--- config.mk ---
export PLATFORM = asap7
export DESIGN_NAME = instr_fetch_unit
export DESIGN_NICKNAME = d
export VERILOG_FILES = /design/src/rtl/ifu_pkg.sv /design/src/rtl/ifu_fifo.sv /design/src/rtl/instr_fetch_unit.sv
export SDC_FILE = /design/constraint.sdc
export NUM_CORES = 1
export LEC_CHECK = 0
export BUFFER_PORTS_ARGS = -buffer_cell BUFx2_ASAP7_75t_R
export CELL_PAD_IN_SITES_DETAIL_PLACEMENT = 1
export CELL_PAD_IN_SITES_GLOBAL_PLACEMENT = 1
export CORE_AREA = 1.5 1.5 19.9 27.3
export CORNER = BC
export CTS_CLUSTER_SIZE = 16
export DETAILED_ROUTE_END_ITERATION = 12
export DIE_AREA = 0 0 21.4 28.8
export HOLD_SLACK_MARGIN = 3.0
export PLACE_DENSITY = 0.9
export SYNTH_ARGS = -nofsm -noshare
export SYNTH_HDL_FRONTEND = slang
export SYNTH_HIERARCHICAL = 1
export SYNTH_MINIMUM_KEEP_SIZE = 0
export SYNTH_SLANG_ARGS = --single-unit
--- constraint.sdc ---
# times in ps, capacitances in fF
create_clock -name clk -period 354 [get_ports clk]
set_input_delay 35.4 -clock clk [delete_from_list [all_inputs] [get_ports clk]]
set_output_delay 35.4 -clock clk [all_outputs]
set_load 10 [all_outputs]
--- src/rtl/ifu_pkg.sv ---
`default_nettype none
// ============================================================================
// Module   : ifu_pkg
// Purpose  : Shared types and constants for the instruction fetch unit.
//            Holds the FSM state enum, the word width and the default
//            reset fetch address, plus the word-granular pc increment.
// Ports    : none (package)
// Revision : 1.0 - initial release
// ============================================================================
package ifu_pkg;

   localparam int unsigned WORD_W = 32;

   localparam logic [WORD_W-1:0] IFU_RESET_PC = 32'h0000_0000;

   typedef enum logic [1:0] {
      IDLE  = 2'd0,
      FETCH = 2'd1,
      FLUSH = 2'd2
   } ifu_state_e;

   // Word-granular increment; wraps FFFF_FFFF -> 0 silently.
   function automatic logic [WORD_W-1:0] pc_next(input logic [WORD_W-1:0] pc);
      return pc + 32'd1;
   endfunction

endpackage
`default_nettype wire

--- src/rtl/ifu_fifo.sv ---
`default_nettype none
// ============================================================================
// Module   : ifu_fifo
// Purpose  : Prefetch buffer. DEPTH entries of DATA_W bits, power-of-two
//            depth so the pointers wrap naturally. Synchronous flush
//            empties the buffer and overrides push/pop.
// Ports    : clk_i    - clock
//            rst_i    - synchronous active-high reset
//            flush_i  - discard all entries
//            push_i   - write data_i at the tail
//            data_i   - entry to write
//            pop_i    - drop the head entry
//            data_o   - head entry (zero when empty)
//            valid_o  - buffer holds at least one entry
//            count_o  - number of entries held
// Revision : 1.0 - initial release
// ============================================================================
module ifu_fifo #(
   parameter int unsigned DEPTH  = 4,
   parameter int unsigned DATA_W = 64
) (
   input  logic                     clk_i,
   input  logic                     rst_i,
   input  logic                     flush_i,
   input  logic                     push_i,
   input  logic [DATA_W-1:0]        data_i,
   input  logic                     pop_i,
   output logic [DATA_W-1:0]        data_o,
   output logic                     valid_o,
   output logic [$clog2(DEPTH):0]   count_o
);

   localparam int unsigned AW = $clog2(DEPTH);
   localparam int unsigned CW = AW + 1;

   logic [DATA_W-1:0] mem_q [DEPTH];
   logic [AW-1:0]     wptr_q;
   logic [AW-1:0]     rptr_q;
   logic [CW-1:0]     count_q;

   always_ff @(posedge clk_i) begin
      if (rst_i || flush_i) begin
         wptr_q  <= '0;
         rptr_q  <= '0;
         count_q <= '0;
      end else begin
         if (push_i) wptr_q <= wptr_q + AW'(1);
         if (pop_i)  rptr_q <= rptr_q + AW'(1);
         case ({push_i, pop_i})
            2'b10:   count_q <= count_q + CW'(1);
            2'b01:   count_q <= count_q - CW'(1);
            default: count_q <= count_q;
         endcase
      end
   end

   // Storage carries no reset: contents are only visible through valid_o.
   always_ff @(posedge clk_i) begin
      if (push_i && !flush_i && !rst_i) begin
         mem_q[wptr_q] <= data_i;
      end
   end

   assign valid_o = (count_q != '0);
   assign data_o  = valid_o ? mem_q[rptr_q] : '0;
   assign count_o = count_q;

endmodule
`default_nettype wire

--- src/rtl/instr_fetch_unit.sv ---
`default_nettype none
// ============================================================================
// Module   : instr_fetch_unit
// Purpose  : Read-only instruction prefetcher. Issues sequential word reads
//            to a one-cycle-latency memory, buffers {pc, word} pairs in a
//            DEPTH-entry FIFO and hands them to the consumer with a
//            valid/ready handshake. A redirect pulse discards everything
//            buffered or in flight and restarts at redirect_pc.
// Ports    : clk, reset              - clock, synchronous active-high reset
//            fetch_en                - permits new reads
//            redirect_valid/_pc      - restart fetch at redirect_pc
//            mem_wr, mem_data_in     - tied to zero
//            mem_address             - read address to memory
//            mem_data_out            - read data, one cycle after address
//            instr_valid/_ready      - consumer handshake
//            instr, instr_pc         - buffered word and its address
// Revision : 1.0 - initial release
// ============================================================================
module instr_fetch_unit
   import ifu_pkg::*;
#(
   parameter int unsigned       DEPTH    = 4,
   parameter logic [WORD_W-1:0] RESET_PC = IFU_RESET_PC
) (
   input  logic              clk,
   input  logic              reset,
   input  logic              fetch_en,
   input  logic              redirect_valid,
   input  logic [WORD_W-1:0] redirect_pc,
   output logic              mem_wr,
   output logic [WORD_W-1:0] mem_address,
   output logic [WORD_W-1:0] mem_data_in,
   input  logic [WORD_W-1:0] mem_data_out,
   output logic              instr_valid,
   input  logic              instr_ready,
   output logic [WORD_W-1:0] instr,
   output logic [WORD_W-1:0] instr_pc
);

   localparam int unsigned CW  = $clog2(DEPTH) + 1;
   localparam int unsigned OW  = CW + 1;

   ifu_state_e          state_q, state_d;
   logic [WORD_W-1:0]   pc_q, pc_d;
   logic [WORD_W-1:0]   addr_q, addr_d;
   logic                inflight_q, inflight_d;

   logic [CW-1:0]       w_count;
   logic                w_room;
   logic                w_issue;
   logic                w_push;
   logic                w_pop;
   logic [2*WORD_W-1:0] w_head;

   // Occupancy counts the in-flight read so the buffer can never overflow.
   // Registered values only: a same-cycle pop does not open a slot.
   assign w_room = ({1'b0, w_count} + OW'(inflight_q)) < OW'(DEPTH);

   // ---------------------------------------------------------------- state
   always_ff @(posedge clk) begin
      if (reset) begin
         state_q <= IDLE;
      end else begin
         state_q <= state_d;
      end
   end

   // ----------------------------------------------------------- next state
   always_comb begin
      state_d = state_q;
      if (redirect_valid) begin
         state_d = FLUSH;
      end else begin
         case (state_q)
            IDLE, FETCH, FLUSH: state_d = fetch_en ? FETCH : IDLE;
            default:            state_d = IDLE;
         endcase
      end
   end

   // -------------------------------------------------------------- outputs
   // FLUSH always fetches the redirect target, even if fetch_en has dropped;
   // FETCH needs fetch_en to start a new read.
   always_comb begin
      w_issue = 1'b0;
      if (!reset && !redirect_valid && w_room) begin
         case (state_q)
            FETCH:   w_issue = fetch_en;
            FLUSH:   w_issue = 1'b1;
            default: w_issue = 1'b0;
         endcase
      end

      inflight_d = w_issue;
      addr_d     = w_issue ? pc_q : addr_q;
      if (redirect_valid) begin
         pc_d = redirect_pc;
      end else if (w_issue) begin
         pc_d = pc_next(pc_q);
      end else begin
         pc_d = pc_q;
      end
   end

   always_ff @(posedge clk) begin
      if (reset) begin
         pc_q       <= RESET_PC;
         addr_q     <= RESET_PC;
         inflight_q <= 1'b0;
      end else begin
         pc_q       <= pc_d;
         addr_q     <= addr_d;
         inflight_q <= inflight_d;
      end
   end

   // addr_q still holds the in-flight address when its data returns,
   // so it tags the pushed word.
   assign w_push = inflight_q && !redirect_valid && !reset;
   assign w_pop  = instr_valid && instr_ready && !redirect_valid;

   ifu_fifo #(
      .DEPTH  (DEPTH),
      .DATA_W (2 * WORD_W)
   ) u_fifo (
      .clk_i   (clk),
      .rst_i   (reset),
      .flush_i (redirect_valid),
      .push_i  (w_push),
      .data_i  ({addr_q, mem_data_out}),
      .pop_i   (w_pop),
      .data_o  (w_head),
      .valid_o (instr_valid),
      .count_o (w_count)
   );

   assign mem_address = addr_d;
   assign mem_wr      = 1'b0;
   assign mem_data_in = '0;
   assign instr_pc    = w_head[2*WORD_W-1:WORD_W];
   assign instr       = w_head[WORD_W-1:0];

endmodule
`default_nettype wire

* After elaboration in Yosys (flattened, before gate mapping)
Memory sizes are Yosys's and may differ from the RTL's. A register that Yosys moved wholly into a read port is not among the register bits.
Index checks and enable logic that the tools add are counted.
** Cells by class
- Add/subtract/negate cells :: 6
- Magnitude comparators :: 1
- Eq/ne operators :: 4
- Mux-type cells :: 14
- Bitwise gates (word level) :: 1
- Reductions and logical operators :: 17
** Operator list (number)
- two-way mux 32 bit :: 3
- two-way mux 64 bit :: 1
- adder 32 x 1 -> 32 bit (second input constant) :: 1
- logical AND 1 bit :: 8
- two-way mux 2 bit :: 3
- one-hot mux 3 bit (2 select lines) :: 1
- OR reduction 3 bit :: 2
- two-way mux 1 bit :: 5
- adder 2 x 1 -> 2 bit (second input constant) :: 2
- adder 3 x 1 -> 4 bit :: 1
- equality test 2 x 1 -> 1 bit (second input constant) :: 2
- equality test 2 bit (second input constant) :: 2
- < comparator 4 x 3 -> 1 bit (second input constant) :: 1
- nonzero test 2 bit :: 2
- adder 3 x 1 -> 3 bit (second input constant) :: 1
- nonzero test 3 bit :: 1
- subtractor 3 x 1 -> 3 bit (second input constant) :: 1
- logical NOT 1 bit :: 2
- logical NOT 2 bit :: 1
- one-hot mux 1 bit (2 select lines) :: 1
- logical OR 1 bit :: 1
- NOT 1 bit :: 1
** Storage, ports and cells
- Register bits after elaboration :: 74
- Bits in writable memories :: 256
- Word-level logic and storage cells :: 52
- Memories kept :: 1
** Memories
- u_fifo.mem_q :: words 4, bits a word 64, rd ports 1, clocked after Yosys merged registers in 1, write ports 1, RTL line ifu_fifo.sv:36 : logic [DATA_W-1:0] mem_q [DEPTH];

* Depth between registers and ports, before layout
Gate-level depths: netlist of run 1.
- Depth after elaboration :: 7
- Depth in mapped cells :: 10
- Gate-level depth less buffers :: 8

* By module
The synthesis of run 1 kept the hierarchy.
** Modules (own cells, without submodules)
- ifu_fifo :: times used 1, cells each 1372, area an instance 176.797 µm², seq. area each 77.274 µm²
- instr_fetch_unit :: times used 1, cells each 465, area an instance 55.171 µm², seq. area each 19.537 µm²

* Least setup slack after synthesis of run 1
Ideal clock, no wire load.
- Kind :: flip-flop to flip-flop
- Start :: reg u_fifo.count_q[0] (netlist: u_fifo/count_o[0])
- End :: reg u_fifo.count_q[1] (netlist: u_fifo/count_o[1])
- Arrival :: 242.7 ps
- Path slack :: 96.3 ps
- Cell stages (with the launch flop) :: 10
- Path buffers :: 2
- Period minus slack after synthesis :: 257.7 ps
- Cell sequence :: DFFHQNx1 > INVx1 > OR3x1 > BUFx2 > BUFx2 > AND3x1 > INVx1 > AND3x1 > OA21x2 > OA21x2
** Between the ends
- Longest elaborated chain between the ends :: 5
- Elaborated cells between the ends (all ways) :: 9
- Those cells by class :: 2 x add/sub; 2 x eq/ne; 1 x mux; 4 x reduce/logical
** Ends and longest elaborated chain
- start: declaration :: RTL line ifu_fifo.sv:39 : logic [CW-1:0] count_q;
- start signal: assignment :: RTL line ifu_fifo.sv:50 : 2'b10: count_q <= count_q + CW'(1);
- start signal: assignment :: RTL line ifu_fifo.sv:51 : 2'b01: count_q <= count_q - CW'(1);
- start signal: assignment :: RTL line ifu_fifo.sv:52 : default: count_q <= count_q;
- nonzero test 3 bit (*) :: RTL line ifu_fifo.sv:64 : assign valid_o = (count_q != '0);
- net instr_valid :: RTL line instr_fetch_unit.sv:34 : output logic instr_valid,
- logical AND 1 bit (*) (2 in series) :: RTL line instr_fetch_unit.sv:120 : assign w_pop = instr_valid && instr_ready && !redirect_valid;
- net w_pop :: RTL line instr_fetch_unit.sv:52 : logic w_pop;
- equality test 2 x 1 -> 1 bit or equality test 2 bit (tied branches) :: RTL line ifu_fifo.sv:49 : case ({push_i, pop_i})
- one-hot mux 3 bit (2 select lines) or nonzero test 2 bit (tied branches)
The timed path passes the listed nets; every way through them passes the cells marked *.
A chain may end at the register's enable or synchronous reset.

* Worst setup path after layout of run 1
- Start :: reg u_fifo.count_q[0] (netlist: u_fifo/count_o[0])
- End :: out mem_address[28]
** Between the ends
- Longest elaborated chain between the ends :: 5
** Ends and longest elaborated chain
- adder 3 x 1 -> 4 bit :: RTL line instr_fetch_unit.sv:57 : assign w_room = ({1'b0, w_count} + OW'(inflight_q)) < OW'(DEPTH);
- < comparator 4 x 3 -> 1 bit :: RTL line instr_fetch_unit.sv:57
- logical AND 1 bit :: RTL line instr_fetch_unit.sv:86 : if (!reset && !redirect_valid && w_room) begin
- two-way mux 1 bit :: RTL line instr_fetch_unit.sv:86
- two-way mux 32 bit :: RTL line instr_fetch_unit.sv:95 : addr_d = w_issue ? pc_q : addr_q;
- end: declaration :: RTL line instr_fetch_unit.sv:31 : output logic [WORD_W-1:0] mem_address,
Every way passes these cells.

==> results of run 1 <==
## layer usage
layer	part of all wire (%)	vias up	global-route usage (%)
M1	-	6494	-
M2	38	8831	21.7
M3	51	779	22.2
M4	8.7	123	2.80
M5	2.4	0	1.85
M6	0	0	0
M7	0	-	0
## cell families after synthesis
| group | synth area share, % |
|---|---|
| compound gates | 25.7 |
| xor+xnor | 0.415 |
| buf+inv | 10.6 |
| flops | 41.7 |
| other cells | 0.0189 |
| simple gates | 21.5 |
## stage by stage
stage	worst slack (ps)	instance area (µm²)	hold slack [ps]	util, %
after floorplan	96.3	233	38.0	-
after global placement	74.1	238	46.6	50.6
after detailed placement	70.5	238	47.7	50.6
after CTS	4.25	260	3.10	55.2
after global routing	2.97	260	3.16	55.3
final	11.0	260	7.78	55.3
## worst max-delay path, stage by stage (launching register included)
cell and delay (ps):
DFFHQNx1 44, INVx1 19, NAND2x1 8, OA211x2 27, OAI21x1 12, INVx4 22
BUFx10 29, NAND2x1 15, OA21x2 18, BUFx2 26
## final cells by class
| cell class | count | area [µm²] | area share [%] |
|---|---|---|---|
| multi-input cells | 1142 | 111 | 42.4 |
| clock buffers | 34 | 8.24 | 3.16 |
| repair buffers | 377 | 29.6 | 11.4 |
| inverters | 185 | 8.14 | 3.13 |
| well taps | 190 | 5.54 | 2.13 |
| tie cells | 33 | 1.44 | 0.554 |
| flip-flops and latches | 332 | 96.8 | 37.2 |
| clock inverters | 1 | 0.0729 | 0.0280 |
## power by group
part           internal, mW  switching [mW]
Clock                 0.640           0.516
Combinational         0.203           0.188
Sequential             1.50          0.0555
Total                  2.34           0.759
## final timing paths
kind | from | to | slack [ps] | depth (start not counted)
setup / recovery | u_fifo/count_o[0] | mem_address[28] | 11 | 9
hold / removal | mem_data_out[1] | u_fifo/mem_q[1][1] | 8 | 4
setup reg to reg | pc_q[0] | pc_q[19] | 64 | 7
hold reg to reg | addr_q[15] | u_fifo/mem_q[3][47] | 49 | 2
## timing repair
| item | 4_1_cts | 5_1_grt |
|---|---|---|
| hold buffers | 181 | 1 |
| setup endpoints to repair | 0 | 35 |
| hold endpoints to repair | 161 | 1 |
| resized for setup | 0 | 3 |
| setup buffers | 0 | 2 |
## state kept, by name, summed over array words and instances (netlist names), named ones only
| signal | count |
|---|---|
| state_q | 2 |
| pc_q | 32 |
| inflight_q | 1 |
| u_fifo/wptr_q | 2 |
| u_fifo/mem_q | 256 |
| u_fifo/count_o | 3 |
| u_fifo/rptr_q | 2 |
| addr_q | 32 |
## placed cells by master, fill, tap and decap left out, drive strengths merged
cell type and instances:
AO32 16, OR5 8, AO21 268, OA211 135, NAND2 177, DFFHQN 332
OAI22 2, AO22 6, OA21 122, AND3 8, OAI21 10, OR3 21
AO221 1, AND2 38, INV 186, XOR2 2, BUF 411, XNOR2 4
AND4 5, TIELO 33, OR2 10, AOI21 18, NOR2 271, OR4 18
NOR3 2
==> impl_metrics.tcl, run 1 <==
set metrics [dict create \
    status "finished, final reports clean" \
    grt_overflow 0 \
    num-fill-cells 3305 \
    rsz0062_at_grt "no" \
    first_pass_iters 4 \
    yosys_warnings 33 \
    m2_length_um 2000 \
    crit_type "flip-flop to output pin" \
    synth.largest_area_cell "DFFHQNx1" \
    routedWlPerCell_um 2.32 \
    final.setup_skew_ps 8.49 \
    final.min_clock_period_ps 343 \
    drc_errors 0 \
    drv_slew 0 \
    cts_sinks 332 \
    gp_congestion 0.541 \
    die-height_um 28.8 \
    hold_class "primary input to flip-flop" \
    rows 95 \
    syn_avg_cell_area_um2 0.126 \
    drive_gt1_share_pct 40.4 \
    nets 2164 \
    power.density_nw_per_um2 11900 \
    cts_max_level 1 \
    cts_buffer_depth 3 \
    stdcell_count 2294 \
    setup.worst_path.start_class "flip-flop" \
    tightest_slew_ps 145 \
    start_util_pct 49.3 \
    vias 16227 \
    max_clock_freq_ghz 2.92 \
    tritoncts "built" \
    core_area_um2 471 \
    clk_pin_slew_ps 11 \
    grt_pass1_wl_um 8290 \
    drt_iter0_markers 332 \
    grtUsageTotal_pct 10.1 \
    numPortBuffers 165 \
    arrival_ps 308 \
    max-cap-violations 0 \
    cts_inserted_buffers 24 \
    ys_ff_latch 332 \
    finalSetupViolCount 0 \
    cts_root_buf "BUFx8" \
    io_pins 199 \
    postRouteAntennaNets 0 \
    ir_worst_vdd_v 0.00476 \
    clk_latency_ps 72 \
    async_reset_ff_share_pct 0 \
    dr_wl_m3_um 2730 \
    finalPower_mw 3.10 \
    wl_m4_um 464 \
    syn_inst 1837 \
    synthTopCellsByCount "DFFHQNx1 (332), NOR2x1 (269), INVx1 (184)" \
    dp.cells 2075 \
    chipWidth_um 21.4 \
    endpoint_kind "output pin" \
    hpwl_um 3180 \
    syn-cell-area_um2 232 \
    syn2layout_area_growth_pct 12.2 \
    post-route-period-util_pct 96.9 \
    leakage_nw 180 \
    grt_start_max_net_pins 129 \
    final.setup.tns_ps 0 \
    fp.dieArea_um2 616 \
    grt_pass1_vias 16115 \
    viasPerCell 7.07 \
    ys_top_cells_by_area "DFFHQNx1 (42%), NOR2x1 (10%), OA211x2 (6.8%)" \
    hold_viol 0 \
    synth-seq-area-share_pct 41.7 \
    slew_headroom_pct 54.6 \
    yosysMostFrequentCell "DFFHQNx1" \
    routed_wl_um 5320 \
    ys.flop_type "DFFHQNx1" \
    synth.top_cell.area_share_pct 41.7 \
    num_antenna_cells 0 \
    cp_max_fo 29 \
    ys_types 37 \
    worstPathRequired_ps 319 \
]
Note: power is estimated with default switching activity, not from simulation.
==> run 2: changes to the inputs <==
PLACE_DENSITY = 0.89   (was 0.9)
==> impl_metrics.tcl, run 2 (synthesis results as in run 1) <==
set metrics [dict create \
    core_area_um2 471 \
    min_to "u_fifo/mem_q[2][29]" \
    critPathSlowestCell "DFFHQNx1" \
    leakage_nw 179 \
    largest_register_ffs 256 \
    tightest_slew_ps 165 \
    max-cap-violations 0 \
    arrival_ps 312 \
    cts_buffer_depth 3 \
    hpwl_um 3350 \
    r2r-end "pc_q[19]" \
    rrSetupSlack_ps 62 \
    worstPathRequired_ps 319 \
    io_pins 199 \
    tritoncts "built" \
    gp_congestion 0.544 \
    cts_sinks 332 \
    grt_start_max_net_pins 66 \
    drt_iter0_markers 419 \
    cts_max_level 1 \
    ir_worst_vdd_v 0.00474 \
    reg2regPathDepth 7 \
    nets 2143 \
    grt_overflow 0 \
    switchingPower_uw 759 \
    hold_class "primary input to flip-flop" \
    final.setup_skew_ps 6.44 \
    clk_pin_slew_ps 13 \
    numPortBuffers 165 \
    drc_errors 0 \
    syn2layout_area_growth_pct 11.8 \
    drive_gt1_share_pct 39.8 \
    post-route-period-util_pct 98.2 \
    hp-start "mem_data_out[29]" \
    power.density_nw_per_um2 12000 \
    cp_max_fo 46 \
    postRouteAntennaNets 0 \
    num-fill-cells 3351 \
    vias 16306 \
    power_frac_comb_pct 12.5 \
    path_buf_inv 4 \
    slowest_delay_ps 46 \
    clk_latency_ps 70 \
    stdcell_count 2273 \
    fin_hold_ws_ps 6.14 \
    num_antenna_cells 0 \
    slew_headroom_pct 48.4 \
    dp.cells 2081 \
    p_clk_share_pct 37.2 \
    r2r_start "pc_q[0]" \
    rows 95 \
    switching_share_pct 24.5 \
    first_pass_iters 4 \
    largestRegisters "u_fifo/mem_q x256, addr_q x32, pc_q x32" \
    mostFrequentLayoutCells "DFFHQNx1 (331), BUFx2 (331), NOR2x1 (269), INVx1 (184), NAND2x1 (177)" \
    endpoint_kind "output pin" \
    drv_slew 0 \
    chipWidth_um 21.4 \
    final.min_clock_period_ps 348 \
    pwr-share-seq_pct 50.2 \
    fp.dieArea_um2 616 \
    final_util_pct 55.1 \
    cts_setup_buffers 0 \
    grt_pass1_wl_um 8490 \
    worstHoldPathCells 4 \
    grtUsageTotal_pct 10.4 \
    max_clock_freq_ghz 2.88 \
    crit_chain "INVx1 -> NAND2x1 -> OA211x2 -> OAI21x1 -> INVx2 -> BUFx5 -> AND2x2 -> AOI21x1 -> BUFx2" \
    crit_type "flip-flop to output pin" \
    die-height_um 28.8 \
    grt_pass1_vias 16141 \
    hold_viol 0 \
    crit_family "buffers and inverters" \
    cts_root_buf "BUFx8" \
    largest_register "u_fifo/mem_q" \
    finalSetupViolCount 0 \
    status "finished, final reports clean" \
    p_int_mw 2.34 \
    setup.worst_path.start_class "flip-flop" \
    routedWlPerCell_um 2.41 \
    viasPerCell 7.17 \
    routed_wl_um 5470 \
    start_util_pct 49.3 \
    cts_inserted_buffers 24 \
]
run 2: cell count changes in the layout (fill, tap and decap cells not counted), sizes merged:
cell | before | now
BUF | 411 | 390
run 2: layer usage:
metal / wire length, µm / track usage [%]
M5: 136 / 1.88
M2: 2060 / 22.3
M6: 0 / 0
M3: 2820 / 23.3
M7: 0 / 0
M4: 463 / 2.72
run 2: metrics by stage:
step           TNS, ps  power [mW]  area (µm²)  setup WS, ps
2_1_floorplan        0        1.90         233          96.3
4_1_cts              0        3.10         259          2.46
3_3_place_gp         0        1.94         239          53.7
6_report             0        3.10         259          6.23
5_1_grt         -0.128        3.17         259        -0.128
3_5_place_dp         0        1.95         239          51.7
run 2: area by class of cell:
type / count / area (µm²) / area share, %
tie cells: 33 / 1.44 / 0.557
well taps: 190 / 5.54 / 2.14
repair buffers: 356 / 28.5 / 11.0
inverters: 185 / 8.11 / 3.13
clock inverters: 1 / 0.0729 / 0.0281
flip-flops and latches: 332 / 96.8 / 37.4
multi-input cells: 1142 / 111 / 42.6
clock buffers: 34 / 8.24 / 3.18
run 2: repair_timing:
item,4_1_cts,5_1_grt
hold endpoints to repair,161,4
endpoints found under the setup margin,0,13
hold buffers,155,2
resized for setup,0,3
run 2: worst max-delay path by stage:
stage | startpoint | end | depth (start not counted)
finish | u_fifo/count_o[0] | mem_address[0] | 9
global route | u_fifo/count_o[0] | mem_address[0] | 9
CTS | u_fifo/count_o[0] | mem_address[0] | 9
detailed placement | reset | mem_address[0] | 9
global placement | reset | mem_address[0] | 9
floorplan | u_fifo/count_o[0] | u_fifo/count_o[1] | 9
run 2: worst min-delay path, delay by kind of cell:
kind / cells / cell delay (ps)
buffers and inverters: 3 / 38
AOI/OAI and AO/OA: 1 / 16
run 2: power groups by stage:
| stage | clock, mW | combinational (mW) | sequential, mW |
|---|---|---|---|
| after CTS | 1.16 | 0.383 | 1.56 |
| after floorplan | 0 | 0.310 | 1.59 |
| final | 1.15 | 0.389 | 1.56 |
| after global routing | 1.20 | 0.403 | 1.56 |
| after global placement | 0 | 0.341 | 1.60 |
| after detailed placement | 0 | 0.346 | 1.60 |
==> run 3: changes to the inputs <==
PLACE_DENSITY = not set   (was 0.89)
PLACE_DENSITY_LB_ADDON = 0.1   (was not set)
==> impl_metrics.tcl, run 3 (synthesis results as in run 1) <==
set metrics [dict create \
    status "finished, final reports clean" \
    slew_headroom_pct 53.2 \
    drt_iter0_markers 286 \
    cts_buffer_depth 3 \
    cts_sinks 332 \
    grt_pass1_vias 15445 \
    post-route-period-util_pct 96.0 \
    fp.dieArea_um2 616 \
    rrSetupSlack_ps 66 \
    rows 95 \
    chipWidth_um 21.4 \
    num_antenna_cells 0 \
    drive_gt1_share_pct 40.2 \
    largest_register_ffs 256 \
    dpl_cell_area_um2 239 \
    finalSetupViolCount 0 \
    arrival_ps 305 \
    final.min_clock_period_ps 340 \
    worstPathRequired_ps 319 \
    finalPower_mw 3.09 \
    worstHoldPathCells 4 \
    m2_length_um 2120 \
    dr_wl_m3_um 2510 \
    routed_wl_um 5040 \
    setup.worst_path.start_class "flip-flop" \
    max-cap-violations 0 \
    leakage_nw 179 \
    r2r_start "pc_q[0]" \
    wl_m4_um 323 \
    hpwl_um 3290 \
    tritoncts "built" \
    slowest_delay_ps 46 \
    max_clock_freq_ghz 2.94 \
    path_buf_inv 4 \
    numPortBuffers 165 \
    largestRegisters "u_fifo/mem_q x256, addr_q x32, pc_q x32" \
    min_to "u_fifo/mem_q[2][31]" \
    cp_max_fo 27 \
    cts_max_level 1 \
    nets 2153 \
    core_area_um2 471 \
    hold_viol 0 \
    grt_start_max_net_pins 111 \
    stdcell_area_um2 259 \
    io_pins 199 \
    r2r-end "pc_q[19]" \
    rsz0062_at_grt "no" \
    ir_worst_vdd_v 0.00470 \
    vias 15763 \
    crit_family "buffers and inverters" \
    first_pass_iters 4 \
    mostFrequentLayoutCells "BUFx2 (341), DFFHQNx1 (331), NOR2x1 (269), INVx1 (184), NAND2x1 (177)" \
    hold_class "primary input to flip-flop" \
    clk_pin_slew_ps 11 \
    power.density_nw_per_um2 11900 \
    final_common_cell "BUFx2" \
    crit_chain "INVx1 -> NAND2x1 -> OA211x2 -> OAI21x1 -> INVx3 -> BUFx6f -> AND2x2 -> AOI21x1 -> BUFx2" \
    start_util_pct 49.3 \
    hp-start "mem_data_out[31]" \
    die-height_um 28.8 \
    drc_errors 0 \
    syn2layout_area_growth_pct 11.8 \
    crit_type "flip-flop to output pin" \
    reg2regPathDepth 7 \
    endpoint_kind "output pin" \
    final.setup.tns_ps 0 \
    gp_congestion 0.542 \
    cts_inserted_buffers 24 \
    postRouteAntennaNets 0 \
    drv_slew 0 \
    clk_latency_ps 71 \
    critPathSlowestCell "DFFHQNx1" \
    routedWlPerCell_um 2.21 \
    cts_root_buf "BUFx8" \
    grtUsageTotal_pct 9.55 \
    tightest_slew_ps 150 \
    final.setup_skew_ps 7.38 \
    largest_register "u_fifo/mem_q" \
    viasPerCell 6.90 \
    grt_overflow 0 \
    grt_pass1_wl_um 7840 \
]
[run 3: report_power, final]
| part | internal [mW] | switching [mW] | leakage (nW) | total (mW) |
|---|---|---|---|---|
| registers | 1.50 | 0.0549 | 44.8 | 1.55 |
| logic | 0.202 | 0.183 | 126 | 0.385 |
| clock network | 0.643 | 0.510 | 8.12 | 1.15 |
[run 3: area by class of cell]
class	count	area (µm²)
clock inverter	1	0.0729
multi-input combinational	1142	111
tap	190	5.54
fill	3394	212
tie	33	1.44
inverter	185	8.12
timing repair buffer	366	28.6
sequential	332	96.8
clock buffer	35	8.31
[run 3: stage by stage]
stage	std cells	utilization, %	worst slack (ps)	hold WS [ps]
after floorplan	1869	-	96.3	38.0
after global placement	2082	50.7	78.0	46.5
after detailed placement	2082	50.7	76.8	46.8
after CTS	2282	55.1	12.6	3.02
after global routing	2284	55.1	2.16	3.12
final	2284	55.1	14.0	5.70
[run 3: worst max path at each step]
stage | startpoint | end | slack, ps | depth (start not counted)
2_1_floorplan | u_fifo/count_o[0] | u_fifo/count_o[1] | 96 | 9
3_3_place_gp | redirect_valid | mem_address[6] | 78 | 9
3_5_place_dp | redirect_valid | mem_address[6] | 77 | 9
4_1_cts | u_fifo/count_o[0] | mem_address[6] | 13 | 9
5_1_grt | u_fifo/count_o[0] | mem_address[6] | 2 | 9
6_report | u_fifo/count_o[0] | mem_address[6] | 14 | 9
[run 3: timing repair]
action,CTS,global route
setup endpoints to repair,1,0
hold buffers,164,2
resized for setup,1,0
setup buffers,0,0
endpoints found under the hold margin,161,3
[run 3: worst reg2reg max path: stages (launching register included)]
cell      delay (ps)
DFFHQNx1          56
OR5x1             56
OR3x1             50
OR3x2             38
OR5x1             35
AO21x1            17
AOI21x1            9
BUFx2             16
[run 3: routing by layer]
| layer | vias to the layer above | part of all wire [%] | track usage [%] |
|---|---|---|---|
| M7 | - | 0 | 0 |
| M3 | 539 | 50 | 20.7 |
| M1 | 6473 | - | - |
| M4 | 104 | 6.4 | 2.45 |
| M5 | 0 | 1.9 | 1.48 |
| M2 | 8647 | 42 | 21.5 |
| M6 | 0 | 0 | 0 |
